### src/rtl/lsp_cb_decode_expand.sv
// rtl/lsp_cb_decode_expand.sv - parametrised LSP codebook decode with gap expansion
module lsp_cb_decode_expand #(
  parameter int          M        = 10,
  parameter int          NC       = 5,
  parameter int          NUM_GAPS = 2,
  parameter logic [15:0] GAP1     = 16'd10,
  parameter logic [15:0] GAP2     = 16'd5,
  parameter logic [11:0] CB1_BASE = 12'h000,
  parameter logic [11:0] CB2_BASE = 12'h800
) (
  input  logic        clk,
  input  logic        reset,
  input  logic        start,
  input  logic [15:0] code0,
  input  logic [15:0] code1,
  input  logic [15:0] code2,
  input  logic [11:0] bufAddr,
  input  logic [31:0] constantMemIn,
  output logic [11:0] constantMemAddr,
  output logic [31:0] memOut,
  output logic [11:0] memWriteAddr,
  output logic        memWriteEn,
  output logic        busy,
  output logic        done
);

  typedef enum logic [2:0] {
    S_IDLE, S_FETCH2, S_FETCH1, S_SUM, S_EXPAND, S_WRITE, S_DONE
  } state_t;

  localparam logic [3:0]  LAST_J  = 4'(M - 1);
  localparam logic [3:0]  SPLIT_J = 4'(NC);
  localparam logic [11:0] ROW_LEN = 12'(M);
  localparam logic [1:0]  PASSES  = 2'(NUM_GAPS);

  state_t             state, state_nx;
  logic [3:0]         j;
  logic [1:0]         pass;
  logic [6:0]         row0;
  logic [4:0]         row1, row2;
  logic [11:0]        base_q;
  logic signed [15:0] cb2_word;
  logic signed [15:0] rf [16];

  logic [4:0]         row_x;
  logic [11:0]        addr_cb2, addr_cb1;
  logic [3:0]         jm1;
  logic signed [15:0] cb1_word, sum_val, prev, cur, gap, diff, gsum, tstep, prev_nx, cur_nx;
  logic               step_on;

  logic unused_inputs;
  assign unused_inputs = ^{constantMemIn[31:16], code0[15:7], code1[15:5], code2[15:5]};

  function automatic logic signed [15:0] sat16(input logic signed [16:0] v);
    if (v > 17'sd32767)
      return 16'sh7FFF;
    else if (v < -17'sd32768)
      return 16'sh8000;
    else
      return v[15:0];
  endfunction

  // Row addressing, codebook sum and one expansion step on the current j
  always_comb begin
    row_x    = (j < SPLIT_J) ? row1 : row2;
    addr_cb2 = CB2_BASE + ROW_LEN * {7'd0, row_x} + {8'd0, j};
    addr_cb1 = CB1_BASE + ROW_LEN * {5'd0, row0} + {8'd0, j};
    cb1_word = constantMemIn[15:0];
    sum_val  = sat16({cb1_word[15], cb1_word} + {cb2_word[15], cb2_word});
    jm1      = j - 4'd1;
    prev     = rf[jm1];
    cur      = rf[j];
    gap      = (pass == 2'd1) ? GAP1 : GAP2;
    diff     = sat16({prev[15], prev} - {cur[15], cur});
    gsum     = sat16({diff[15], diff} + {gap[15], gap});
    tstep    = gsum >>> 1;
    step_on  = (tstep > 16'sd0);
    prev_nx  = sat16({prev[15], prev} - {tstep[15], tstep});
    cur_nx   = sat16({cur[15], cur} + {tstep[15], tstep});
  end

  // State register
  always_ff @(posedge clk) begin
    if (reset)
      state <= S_IDLE;
    else
      state <= state_nx;
  end

  // Next-state and output decode
  always_comb begin
    state_nx        = state;
    constantMemAddr = '0;
    memOut          = '0;
    memWriteAddr    = '0;
    memWriteEn      = 1'b0;
    busy            = 1'b1;
    done            = 1'b0;
    case (state)
      S_IDLE: begin
        busy = 1'b0;
        if (start) state_nx = S_FETCH2;
      end
      S_FETCH2: begin
        constantMemAddr = addr_cb2;
        state_nx        = S_FETCH1;
      end
      S_FETCH1: begin
        constantMemAddr = addr_cb1;
        state_nx        = S_SUM;
      end
      S_SUM: begin
        if (j == LAST_J)
          state_nx = (PASSES == 2'd0) ? S_WRITE : S_EXPAND;
        else
          state_nx = S_FETCH2;
      end
      S_EXPAND: begin
        if (j == LAST_J && pass == PASSES) state_nx = S_WRITE;
      end
      S_WRITE: begin
        memWriteEn   = 1'b1;
        memWriteAddr = base_q + {8'd0, j};
        memOut       = {{16{cur[15]}}, cur};
        if (j == LAST_J) state_nx = S_DONE;
      end
      S_DONE: begin
        done     = 1'b1;
        state_nx = S_IDLE;
      end
      default: state_nx = S_IDLE;
    endcase
  end

  // Index, pass counter, latched request and the buf register file
  always_ff @(posedge clk) begin
    if (reset) begin
      j        <= '0;
      pass     <= '0;
      cb2_word <= '0;
      row0     <= '0;
      row1     <= '0;
      row2     <= '0;
      base_q   <= '0;
      for (int i = 0; i < 16; i++) rf[i] <= '0;
    end else begin
      case (state)
        S_IDLE: begin
          j    <= '0;
          pass <= '0;
          for (int i = 0; i < 16; i++) rf[i] <= '0;
          if (start) begin
            row0   <= code0[6:0];
            row1   <= code1[4:0];
            row2   <= code2[4:0];
            base_q <= bufAddr;
          end
        end
        S_FETCH1: cb2_word <= constantMemIn[15:0];
        S_SUM: begin
          rf[j] <= sum_val;
          if (j == LAST_J) begin
            if (PASSES == 2'd0) begin
              j <= '0;
            end else begin
              j    <= 4'd1;
              pass <= 2'd1;
            end
          end else begin
            j <= j + 4'd1;
          end
        end
        S_EXPAND: begin
          if (step_on) begin
            rf[jm1] <= prev_nx;
            rf[j]   <= cur_nx;
          end
          if (j == LAST_J) begin
            if (pass == PASSES) begin
              j <= '0;
            end else begin
              j    <= 4'd1;
              pass <= pass + 2'd1;
            end
          end else begin
            j <= j + 4'd1;
          end
        end
        S_WRITE: j <= (j == LAST_J) ? 4'd0 : j + 4'd1;
        default: ;
      endcase
    end
  end

endmodule

### config.mk
export PLATFORM = asap7
export DESIGN_NAME = lsp_cb_decode_expand
export DESIGN_NICKNAME = d
export VERILOG_FILES = /design/src/rtl/lsp_cb_decode_expand.sv
export SDC_FILE = /design/constraint.sdc
export NUM_CORES = 1
export LEC_CHECK = 0
export ABC_AREA = 1
export BUFFER_PORTS_ARGS = -buffer_cell BUFx2_ASAP7_75t_R
export CAP_MARGIN = 5
export CORE_MARGIN = 1
export CORE_UTILIZATION = 46
export CORNER = TC
export DETAILED_ROUTE_END_ITERATION = 10
export GPL_TIMING_DRIVEN = 1
export SLEW_MARGIN = 20
export SYNTH_ARGS = -nofsm -noshare
export SYNTH_HDL_FRONTEND = slang
export SYNTH_SLANG_ARGS = --single-unit
### constraint.sdc
# times in ps, capacitances in fF
create_clock -name clk -period 1374 [get_ports clk]
set_clock_uncertainty 10 [all_clocks]
set_input_delay 274.8 -clock clk [delete_from_list [all_inputs] [get_ports clk]]
set_output_delay 274.8 -clock clk [all_outputs]
set_load 2 [all_outputs]
# Word-level counts from Yosys, hierarchy flattened
# Memories as Yosys holds them, arrays and structs flattened. A register that Yosys moved wholly into a read port is not among the register bits.
# Cells that the tools add are included.
# Widths: inputs -> output; s select.
[word_totals] reg_bits=54 latch_bits=0 ram_bits=256 mem_bits_ro=0 input_bits=95 output_inout_bits=59 mem_count=1
[op_classes] n_addsub=12 mul=2 n_div=0 order_cmp=12 eq_ne=15 shifts=0 muxes=69 bitwise=17 reduce_logical=9
[mem_list] memory="rf" depth=16 width=16 rd=2 rd_ports_with_merged_regs=1 write_ports=16 line="43" rtl="logic signed [15:0] rf [16];"
[ops] cell="$mux 16" count=29
[ops] cell="$gt 17x16->1 const B" count=5
[ops] cell="$lt 17x16->1 const B" count=5
[ops] cell="$mux 32" count=1
[ops] cell="$mux 4" count=8
[ops] cell="$reduce_or 16->1" count=2
[ops] cell="$add 12x4->12" count=2
[ops] cell="$pmux 12 s2" count=1
[ops] cell="$mux 1" count=18
[ops] cell="$pmux 3 s6" count=1
[ops] cell="$add 16x15->17" count=1
[ops] cell="$add 16x16->17" count=1
[ops] cell="$add 16x5->17" count=1
[ops] cell="$or 1x1->1" count=17
[ops] cell="$sub 16x15->17" count=1
[ops] cell="$sub 16x16->17" count=1
[ops] cell="$pmux 4 s4" count=1
[ops] cell="$gt 15x1->1 const B" count=1
[ops] cell="$add 11x4->12" count=1
[ops] cell="$add 12x9->12 const A" count=1
[ops] cell="$mux 12" count=1
[ops] cell="$mux 3" count=4
[ops] cell="$ne 2x2->1 const B" count=6
[ops] cell="$mul 3x7->10 const A" count=1
[ops] cell="other kinds (21)" count=26

# Depth between registers and ports, before layout
# Gate-level depths: netlist of the first run.
# An unclocked memory read counts as a cell.
[logic_depth] word_depth=18 mapped_depth=45 depth_no_buf=42

# Worst setup path before layout of the first run
# No wires, ideal clock.
[synth_timing] kind="register to register" from="register j[3]" to="memory rf[0][14]" t_arrival_ps=1113.1 t_required_ps=1343.3 path_slack_ps=230.2 stages_incl_launch_ff=42 n_path_buf=4 period_less_slack_ps=1143.8 path_cell_list="DFFHQNx1 BUFx2 INVx2 AND3x1 NOR2x1 BUFx6f AOI21x1 NOR2x2 NAND2x1 OAI21x1 INVx1 NAND2x1 AOI21x1 INVx1 NAND2x1 FAx1 AND2x2 INVx1 [6 not listed] NOR2x1 INVx1 NOR2x2 NAND3x2 BUFx6f NAND2x2 INVx1 FAx1 OAI21x1 AOI21x1 AOI21x1 NOR2x1 OAI21x1 NAND2x1 AOI21x1 BUFx2 NAND2x1 NAND2x1"
[synth_lines] element="start, declared" line="37" rtl="logic [3:0] j;"
[synth_lines] element="start signal, assigned" line="170" rtl="j <= j + 4'd1;"
[synth_lines] element="start signal, assigned" line="186" rtl="j <= j + 4'd1;"
[synth_lines] element="start signal, assigned" line="189" rtl="S_WRITE: j <= (j == LAST_J) ? 4'd0 : j + 4'd1;"
[synth_lines] element="end, declared" line="43"

==> results.py, run 1 <==
metrics = {
    "global_route": {
        "grt_max_degree": 74,
        "gr-usage-m3_pct": 29.7,
        "grt_pass1_vias": 29300,
        "grt.m2_usage_pct": 36.2,
        "grt_pass1_wl_um": 19200,
        "grt_overflow": 0,
        "grt-busiest-layer": "M2",
        "grt_usage_pct": 14.8,
        "grt_use_m4_pct": 3.47,
    },
    "placement": {
        "place_ws_ps": -10.3,
        "placed_area_um2": 451,
        "placed_cells": 4189,
        "port_buffers": 106,
        "dpl.hpwl_um": 9740,
        "gp_congestion": 0.612,
    },
    "synthesis": {
        "syn_area_um2": 443,
        "synthCells": 3910,
        "synth-main-ff-cell": "DFFHQNx1",
        "synth_area_leaders": "DFFHQNx1 (21%), NAND2x1 (18%), AOI21x1 (9.8%)",
        "ys_async_sr_fraction_pct": 0,
        "yosys.cell_types.count": 40,
        "synthesis.nets": 4032,
        "syn_avg_cell_area_um2": 0.113,
        "synth_seq_cells": 314,
        "ys_seq_area_share_pct": 20.7,
        "synth.top_cell.area_share_pct": 20.7,
        "yosysTopAreaCell": "DFFHQNx1",
        "yosys_warnings": 1,
    },
    "floorplanning": {
        "io_pins": 154,
        "start_util_pct": 46.4,
        "die_h_um": 33.0,
        "fp-row-count": 114,
        "core_um2": 954,
        "die_area_um2": 1090,
        "die_w_um": 33.0,
    },
    "min_path": {
        "hold_class": "reg -> reg",
    },
    "timing": {
        "fmax_mhz": 746,
        "worstMarginPinSlew_ps": 230,
        "setup_viol": 0,
        "worst_slack_ps": 32.8,
        "hold_ws_ps": 50.6,
        "maxSlewHeadroom_pct": 28.1,
        "finalHoldViolCount": 0,
        "drv_slew": 0,
        "rsz0062_at_grt": "no",
        "min_period_ps": 1341,
        "finalCritPeriodShare_pct": 97.6,
    },
    "setup_path": {
        "cp_top_family": "simple AND/OR/NAND/NOR gates",
        "startpoint_type": "flop",
        "setup.worst_path.end_class": "flop",
        "critical_path_class": "reg -> reg",
        "cp_slowest_cell": "DFFHQNx3",
        "slowest_delay_ps": 97,
        "critPathBufInv": 9,
        "cp_data_arrival_time_ps": 1408,
        "worstPathRequired_ps": 1441,
        "crit_fanout": 37,
        "crit_top_cell": "NAND2x1",
    },
    "clocking": {
        "htree_levels": 1,
        "holdBufCountCts": 0,
        "cts_made_buffers": 21,
        "clock_sinks": 314,
        "clock_latency_ps": 100,
        "cts_root_buf": "BUFx8",
        "clkTransAtPathRegs_ps": 19,
        "cts.path.max_buffers": 3,
        "cts_tree": "built",
    },
    "detailed_routing": {
        "drc": 0,
        "post_drt_wl_per_cell_um": 3.22,
        "first_iter_violations": 535,
        "via_per_inst": 8.16,
        "drtPass1Iterations": 5,
        "final_antenna_net_count": 0,
        "vias": 34700,
        "wirelength_um": 13700,
    },
    "cells_and_area": {
        "mostFrequentLayoutCell": "NAND2x1",
        "syn_to_final_growth_pct": 5.00,
        "fin_util_pct": 48.7,
        "layout_common_cells": "NAND2x1 (914), INVx1 (450), AOI21x1 (371)",
        "drive_gt1_share_pct": 18.4,
        "fillers": 5277,
        "antennaDiodeCount": 0,
        "final_area_um2": 465,
        "layout.cells.non_filler": 4256,
        "fin_nets": 4077,
    },
    "run": {
        "drv_cap": 0,
    },
    "pwr": {
        "p_leak_nw": 461,
        "ir_drop_v": 0.00175,
        "p_per_area_nw_per_um2": 2760,
    },
    "status": {
        "status": "finished clean",
    },
}
==> timing repair <==
item / in CTS / in global routing
endpoints found under the setup margin: 10 / 246
setup buffers: 0 / 28
resized for setup: 1 / 13
pin swaps: 0 / 8
==> path summary, 6_finish.rpt <==
| path | slack, ps | cells after the start | endpoint | start |
|---|---|---|---|---|
| min | 51 | 1 | cb2_word[0] | cb2_word[0] |
| max | 33 | 38 | rf[15][10] | flop |
| max reg2reg | 33 | 38 | rf[15][10] | flop |
| min reg2reg | 51 | 1 | cb2_word[0] | cb2_word[0] |
==> where the power goes <==
group / switching, mW / leakage, nW / internal, mW / total [mW]
registers: 0.00813 / 69.4 / 0.282 / 0.291
logic: 0.517 / 377 / 0.222 / 0.740
clock network: 0.116 / 14.7 / 0.138 / 0.254
==> cells by family (layout without fill, tap and decap cells) <==
logic type / after synthesis / after routing / synth area share, %
AND/OR/NAND/NOR: 1733 / 1733 / 37.9
AO/OA/AOI/OAI: 1032 / 1032 / 27.3
buffers and inverters: 705 / 765 / 9.29
flip-flops: 314 / 314 / 20.7
XOR/XNOR: 96 / 96 / 3.48
adder cells (fa/ha/maj): 30 / 30 / 1.33
==> layer usage <==
metal | up-vias | routed length (um) | part of all wire (%)
M5 | 6 | 379 | 2.8
M7 | - | 13 | 0.095
M2 | 19500 | 5120 | 37
M6 | 2 | 3 | 0.022
M4 | 250 | 1640 | 12
M3 | 2337 | 6540 | 48
M1 | 12600 | - | -
==> registers in the layout, indices dropped and copies added, names as in the netlist, named ones only <==
| signal | cells |
|---|---|
| state | 3 |
| row0 | 7 |
| pass | 2 |
| base_q | 12 |
| cb2_word | 16 |
| j | 4 |
| row2 | 5 |
| row1 | 5 |
| rf | 256 |
==> through the flow <==
step	TNS (ps)	power, mW
5_1_grt	0	1.31
2_1_floorplan	0	0.905
3_5_place_dp	-61.2	1.02
4_1_cts	0	1.26
3_3_place_gp	-6.55	1.02
6_report	0	1.29
==> layout make-up <==
type	instances	area, um^2	area share [%]
Multi-Input combinational cell	2891	311	66.9
Inverter	463	20.5	4.41
Clock buffer	30	8.68	1.87
Tap cell	286	8.34	1.79
Timing Repair Buffer	264	23.8	5.11
Clock inverter	8	1.06	0.229
Sequential cell	314	91.7	19.7
==> Yosys cell counts (13+ instances only) <==
cell / number
NAND3x1: 161
BUFx3: 54
AND3x1: 35
OA21x2: 67
XOR2x2: 87
DFFHQNx1: 314
FAx1: 27
AND2x2: 168
OA211x2: 35
BUFx2: 154
INVx1: 452
AO21x1: 117
OAI21x1: 270
AOI22x1: 119
AOI21x1: 371
OR3x1: 46
NOR3x1: 37
OAI22x1: 24
NAND2x2: 13
BUFx6f: 19
NAND2x1: 916
NOR2x1: 334
Power figures use the tool's default switching activity.
==> inputs of run 2 (changes only) <==
--- a/config.mk
+++ b/config.mk
@@ -5,7 +5,6 @@
 export SDC_FILE = /design/constraint.sdc
 export NUM_CORES = 1
 export LEC_CHECK = 0
-export ABC_AREA = 1
 export BUFFER_PORTS_ARGS = -buffer_cell BUFx2_ASAP7_75t_R
 export CAP_MARGIN = 5
 export CORE_MARGIN = 1
==> run 2 against run 1 <==
Synthesized cell count shrank 24%. Register-to-register slack worse by 23 ps. First-iteration DRC count rose by 110%. Sequential power down 2%. Critical path depth decreased by 6. Die area shrank 16%. Area after synthesis decreased by 17%. Via count shrank 7.9%. Worst hold slack better by 12 ps. Global-route usage increased by 0.81 points. Setup slack got worse by 23 ps.
==> results.py, run 2 <==
metrics = {
    "status": {
        "status": "finished clean",
    },
    "cells_and_area": {
        "seqCellArea_um2": 91.6,
        "regMostFlops": "rf",
        "mostFrequentLayoutCell": "INVx1",
        "reg_top3": "rf: 256 flops, cb2_word: 16 flops, base_q: 12 flops",
        "multiInputGateArea_um2": 239,
        "drive_gt1_share_pct": 39.3,
        "fin_nets": 3117,
        "layout.cells.non_filler": 3270,
        "layout_common_cells": "INVx1 (312), DFFHQNx1 (310), NAND2x1 (297)",
        "syn_to_final_growth_pct": 4.78,
        "antennaDiodeCount": 0,
        "fillers": 3945,
        "fin_util_pct": 48.5,
        "largest_reg_flops": 256,
    },
    "detailed_routing": {
        "final_antenna_net_count": 0,
        "drc": 0,
        "m4WireLength_um": 2050,
        "drtPass1Iterations": 8,
        "post_drt_wl_per_cell_um": 3.81,
        "wirelength_um": 12500,
        "first_iter_violations": 1126,
        "top_layer_used": "M7",
        "wl_m2_um": 4050,
        "via_per_inst": 9.79,
        "route.m3.wl_um": 5910,
        "vias": 32000,
    },
    "synthesis": {
        "syn_avg_cell_area_um2": 0.122,
        "ys_async_sr_fraction_pct": 0,
        "synth.top_cell.area_share_pct": 25.0,
        "yosysTopAreaCell": "DFFHQNx1",
        "synthCells": 2991,
        "synth_common_cells": "DFFHQNx1 (314), INVx1 (313), NAND2x1 (297)",
        "synth_area_leaders": "DFFHQNx1 (25%), OA211x2 (8.4%), NAND2x1 (7.1%)",
        "synthesis.nets": 3113,
        "yosys.cell_types.count": 54,
        "synth_most_common_cell": "DFFHQNx1",
        "synth_seq_cells": 314,
        "ys_seq_area_share_pct": 25.0,
        "synth-main-ff-cell": "DFFHQNx1",
        "syn_area_um2": 366,
        "yosys_warnings": 1,
    },
    "clocking": {
        "clkTransAtPathRegs_ps": 16,
        "clock_latency_ps": 96,
        "cts_tree": "built",
        "htree_levels": 1,
        "clock_sinks": 314,
        "cts.path.max_buffers": 3,
        "holdBufCountCts": 0,
        "cts_root_buf": "BUFx8",
        "cts_made_buffers": 21,
    },
    "pwr": {
        "p_seq_share_pct": 28.1,
        "netSwitchingFraction_pct": 41.2,
        "p_per_area_nw_per_um2": 2650,
        "p_comb_share_pct": 50.1,
        "power.share.clock_pct": 21.9,
        "p_leak_nw": 405,
        "totalPowerFinal_mw": 1.02,
        "power.internal_mw": 0.596,
        "switching_power_mw": 0.419,
        "ir_drop_v": 0.00116,
    },
    "global_route": {
        "grt_pass1_vias": 26500,
        "grt_usage_pct": 15.6,
        "grt_overflow": 0,
        "grt_pass1_wl_um": 17000,
        "grt_max_degree": 88,
    },
    "setup_path": {
        "slowest_delay_ps": 84,
        "cp_slowest_cell": "DFFHQNx3",
        "worstPathRequired_ps": 1440,
        "crit_fanout": 67,
        "critical_path_class": "reg -> reg",
        "crit_top_cell": "OA211x2",
        "setup.worst_path.end_class": "flop",
        "cp_data_arrival_time_ps": 1430,
        "startpoint_type": "flop",
    },
    "timing": {
        "setup_viol": 0,
        "maxSlewHeadroom_pct": 31.0,
        "min_period_ps": 1364,
        "hold_ws_ps": 62.3,
        "worstMarginPinSlew_ps": 221,
        "finalHoldViolCount": 0,
        "drv_slew": 0,
        "fmax_mhz": 733,
        "worst_slack_ps": 9.88,
        "finalCritPeriodShare_pct": 99.3,
    },
    "placement": {
        "gp_congestion": 0.620,
        "place_ws_ps": 1.71,
        "placed_cells": 3205,
        "dpl.hpwl_um": 8340,
        "port_buffers": 106,
    },
    "min_path": {
        "hold_class": "reg -> reg",
    },
    "run": {
        "drv_cap": 0,
    },
    "floorplanning": {
        "fp-row-count": 104,
        "die_w_um": 30.2,
        "io_pins": 154,
        "core_um2": 790,
        "die_area_um2": 912,
        "die_h_um": 30.2,
        "start_util_pct": 46.3,
    },
}
-- run 2: cell types whose count changed after synthesis, moves of 109 or more --
cell     previous run  this run
OA211x2            35       264
NAND2x1           916       297
NOR2x1            334       139
AO221x1             0       112
AO222x2             0       109
OAI21x1           270        18
NAND3x1           161         9
AOI22x1           119         6
AOI21x1           371        29
INVx1             452       313
-- run 2: metrics by stage --
step                TNS, ps  area, um^2
floorplan              -857         367
global placement          0         370
detailed placement        0         370
CTS                       0         379
global route         -0.349         383
finish                    0         383
-- run 2: path summary, 6_finish.rpt --
path / start / end / slack [ps] / depth (start not counted)
worst max-delay path: j[1] / rf[8][13] / 10 / 32
worst min-delay path: rf[5][9] / rf[5][9] / 62 / 2
worst max register to register: j[1] / rf[8][13] / 10 / 32
worst min register to register: rf[5][9] / rf[5][9] / 62 / 2
-- run 2: worst max-delay path, delay by kind of cell, from the launching register on --
family | cells | cell delay (ps)
buffers and inverters | 5 | 117
AO/OA/AOI/OAI | 14 | 506
flip-flops | 1 | 84
adder cells (fa/ha/maj) | 2 | 77
AND/OR/NAND/NOR | 11 | 479
-- run 2: logic make-up (layout without fill, tap and decap cells) --
| logic type | Yosys count | after routing | share of synthesized area [%] |
|---|---|---|---|
| AOI/OAI and AO/OA | 988 | 988 | 33.8 |
| xor gates and xnor gates | 119 | 120 | 5.23 |
| adders and majority gates | 66 | 66 | 2.91 |
| buffers and inverters | 584 | 600 | 10.0 |
| DFF | 314 | 314 | 25.0 |
| and+or+nand+nor | 920 | 921 | 23.0 |
-- run 2: timing repair --
| action | 4_1_cts | 5_1_grt |
|---|---|---|
| cloned | 0 | 5 |
| pin swaps | 1 | 17 |
| setup buffers | 2 | 21 |
| endpoints found under the setup margin | 22 | 255 |
| resized for setup | 3 | 25 |
-- run 2: layer usage --
| metal | vias up | global-route usage [%] |
|---|---|---|
| M1 | 10800 | - |
| M2 | 17600 | 35.7 |
| M3 | 3225 | 31.5 |
| M4 | 339 | 5.21 |
| M5 | 12 | 3.61 |
| M6 | 2 | 0 |
| M7 | - | 0 |
-- run 2: power by group through the flow --
stage | Clock, mW | Sequential (mW) | Combinational [mW]
floorplan | 0 | 0.292 | 0.423
global placement | 0 | 0.294 | 0.489
detailed placement | 0 | 0.294 | 0.491
CTS | 0.221 | 0.286 | 0.494
global route | 0.229 | 0.285 | 0.519
finish | 0.222 | 0.285 | 0.508
-- run 2: layout make-up --
type,count,share of cell area (%)
Clock buffer,34,2.02
Clock inverter,3,0.156
Inverter,319,3.68
Multi-Input combinational cell,2095,62.4
Sequential cell,314,23.9
Tap cell,261,1.99
Timing Repair Buffer,244,5.88
==> inputs of run 3 (changes only) <==
--- a/config.mk
+++ b/config.mk
@@ -10,6 +10,7 @@
 export CORE_MARGIN = 1
 export CORE_UTILIZATION = 46
 export CORNER = TC
+export CTS_BUF_LIST = BUFx8_ASAP7_75t_R
 export DETAILED_ROUTE_END_ITERATION = 10
 export GPL_TIMING_DRIVEN = 1
 export SLEW_MARGIN = 20
==> run 3 against run 2 <==
Global-route usage up 0.12 points. Power up 0.82%. Clock power up 4%. Cell count up 1.3%. Combinational power about the same. Largest cell class unchanged.
==> results.py, run 3 (same netlist as run 2, synthesis figures left out) <==
metrics = {
    "run": {
        "drv_cap": 0,
    },
    "timing": {
        "finalCritPeriodShare_pct": 99.2,
        "worstMarginPinSlew_ps": 218,
        "maxSlewHeadroom_pct": 32.0,
        "drv_slew": 0,
        "finalHoldViolCount": 0,
        "min_period_ps": 1363,
        "setup_viol": 0,
        "rsz0062_at_grt": "yes",
        "fmax_mhz": 734,
        "worst_slack_ps": 11.0,
    },
    "detailed_routing": {
        "final_antenna_net_count": 0,
        "post_drt_wl_per_cell_um": 3.79,
        "route.m3.wl_um": 5920,
        "wirelength_um": 12500,
        "vias": 32200,
        "drtPass1Iterations": 4,
        "drc": 0,
        "first_iter_violations": 1175,
        "via_per_inst": 9.73,
        "wl_m2_um": 4010,
        "m4WireLength_um": 2120,
    },
    "clocking": {
        "cts_made_buffers": 42,
        "cts_tree": "built",
        "clock_latency_ps": 89,
        "holdBufCountCts": 0,
        "clock_sinks": 314,
        "clkTransAtPathRegs_ps": 15,
        "htree_levels": 2,
        "cts.path.max_buffers": 3,
        "cts_root_buf": "BUFx8",
    },
    "setup_path": {
        "cp_slowest_cell": "AND3x1",
        "worstPathRequired_ps": 1443,
        "critical_path_class": "reg -> reg",
        "startpoint_type": "flop",
        "critPathBufInv": 5,
        "setup.worst_path.end_class": "flop",
        "crit_fanout": 51,
        "slowest_delay_ps": 101,
        "crit_top_cell": "OA211x2",
        "cp_top_family": "compound AO/OA/AOI/OAI gates",
        "cp_data_arrival_time_ps": 1432,
    },
    "global_route": {
        "grt_usage_pct": 15.7,
        "grt_pass1_vias": 26700,
        "grt_overflow": 0,
        "grt_max_degree": 103,
        "grt_pass1_wl_um": 17100,
    },
    "min_path": {
        "hold_class": "reg -> reg",
    },
    "cells_and_area": {
        "fillers": 3951,
        "layout_common_cells": "INVx1 (329), DFFHQNx1 (310), NAND2x1 (297)",
        "fin_nets": 3143,
        "regMostFlops": "rf",
        "mostFrequentLayoutCell": "INVx1",
        "fin_util_pct": 48.8,
        "syn_to_final_growth_pct": 5.41,
        "antennaDiodeCount": 0,
        "reg_top3": "rf: 256 flops, cb2_word: 16 flops, base_q: 12 flops",
        "largest_reg_flops": 256,
        "final_area_um2": 385,
        "drive_gt1_share_pct": 39.6,
    },
    "floorplanning": {
        "fp-row-count": 104,
        "start_util_pct": 46.3,
        "io_pins": 154,
        "die_area_um2": 912,
        "core_um2": 790,
        "die_w_um": 30.2,
        "die_h_um": 30.2,
    },
    "pwr": {
        "ir_drop_v": 0.000997,
        "p_leak_nw": 407,
        "p_per_area_nw_per_um2": 2660,
    },
    "placement": {
        "place_ws_ps": 1.71,
        "placed_area_um2": 370,
        "dpl.hpwl_um": 8340,
        "gp_congestion": 0.620,
        "port_buffers": 106,
    },
    "status": {
        "status": "finished clean",
    },
}
-- run 3: changes by cell type in the layout (fill, tap and decap cells not counted), moves of 3 or more --
cell     before  now
BUFx2       115  106
INVx2         5    8
INVx1       312  329
INVx4         0    4
BUFx16f      21    3
BUFx4f        4    1
BUFx8         3   50
-- run 3: power by group --
| group | switching, mW | total [mW] | internal (mW) |
|---|---|---|---|
| Clock | 0.107 | 0.231 | 0.124 |
| Sequential | 0.00579 | 0.286 | 0.280 |
| Combinational | 0.307 | 0.506 | 0.199 |
-- run 3: layer usage --
layer / GRT usage (%) / share of wire [%]
M7: 0.0369 / 0.016
M6: 0.0416 / 0.096
M5: 3.83 / 3.9
M4: 5.59 / 17
M3: 31.6 / 47
M2: 35.6 / 32
-- run 3: worst paths after layout --
check | from | end | slack (ps) | cells past startpoint
worst max register to register | flop | rf[12][2] | 11 | 32
worst min register to register | rf[5][9] | rf[5][9] | 62 | 2
worst min-delay path | rf[5][9] | rf[5][9] | 62 | 2
worst max-delay path | flop | rf[12][2] | 11 | 32
-- run 3: worst reg2reg max path, delay by kind of cell (launching register included) --
kind                     cells  stage delay, ps
AND/OR/NAND/NOR              9             459
adder cells (fa/ha/maj)      3             121
flip-flops                   1              85
buffers and inverters        5             129
AO/OA/AOI/OAI               15             549
-- run 3: cell type report --
| type | instances | area [um^2] | share of cell area (%) |
|---|---|---|---|
| multi-input cells | 2096 | 239 | 62.0 |
| flip-flops and latches | 314 | 91.6 | 23.8 |
| repair buffers | 248 | 23.1 | 6.00 |
| inverters | 319 | 14.1 | 3.65 |
| clock buffers | 49 | 8.57 | 2.22 |
| well taps | 261 | 7.61 | 1.97 |
| clock inverters | 24 | 1.27 | 0.329 |
-- run 3: metrics by stage --
step	hold WS, ps	cells	power (mW)	setup TNS (ps)
floorplan	58.7	2991	0.715	-857
global placement	62.1	3205	0.783	0
detailed placement	61.5	3205	0.786	0
CTS	62.1	3278	1.01	0
global route	65.0	3311	1.04	-125
finish	62.3	3311	1.02	0
-- run 3: what timing repair did --
item	4_1_cts	5_1_grt
endpoints found under the setup margin	20	244
pin swaps	1	19
gates resized for setup	2	30
setup buffers	1	26
gates cloned	0	7
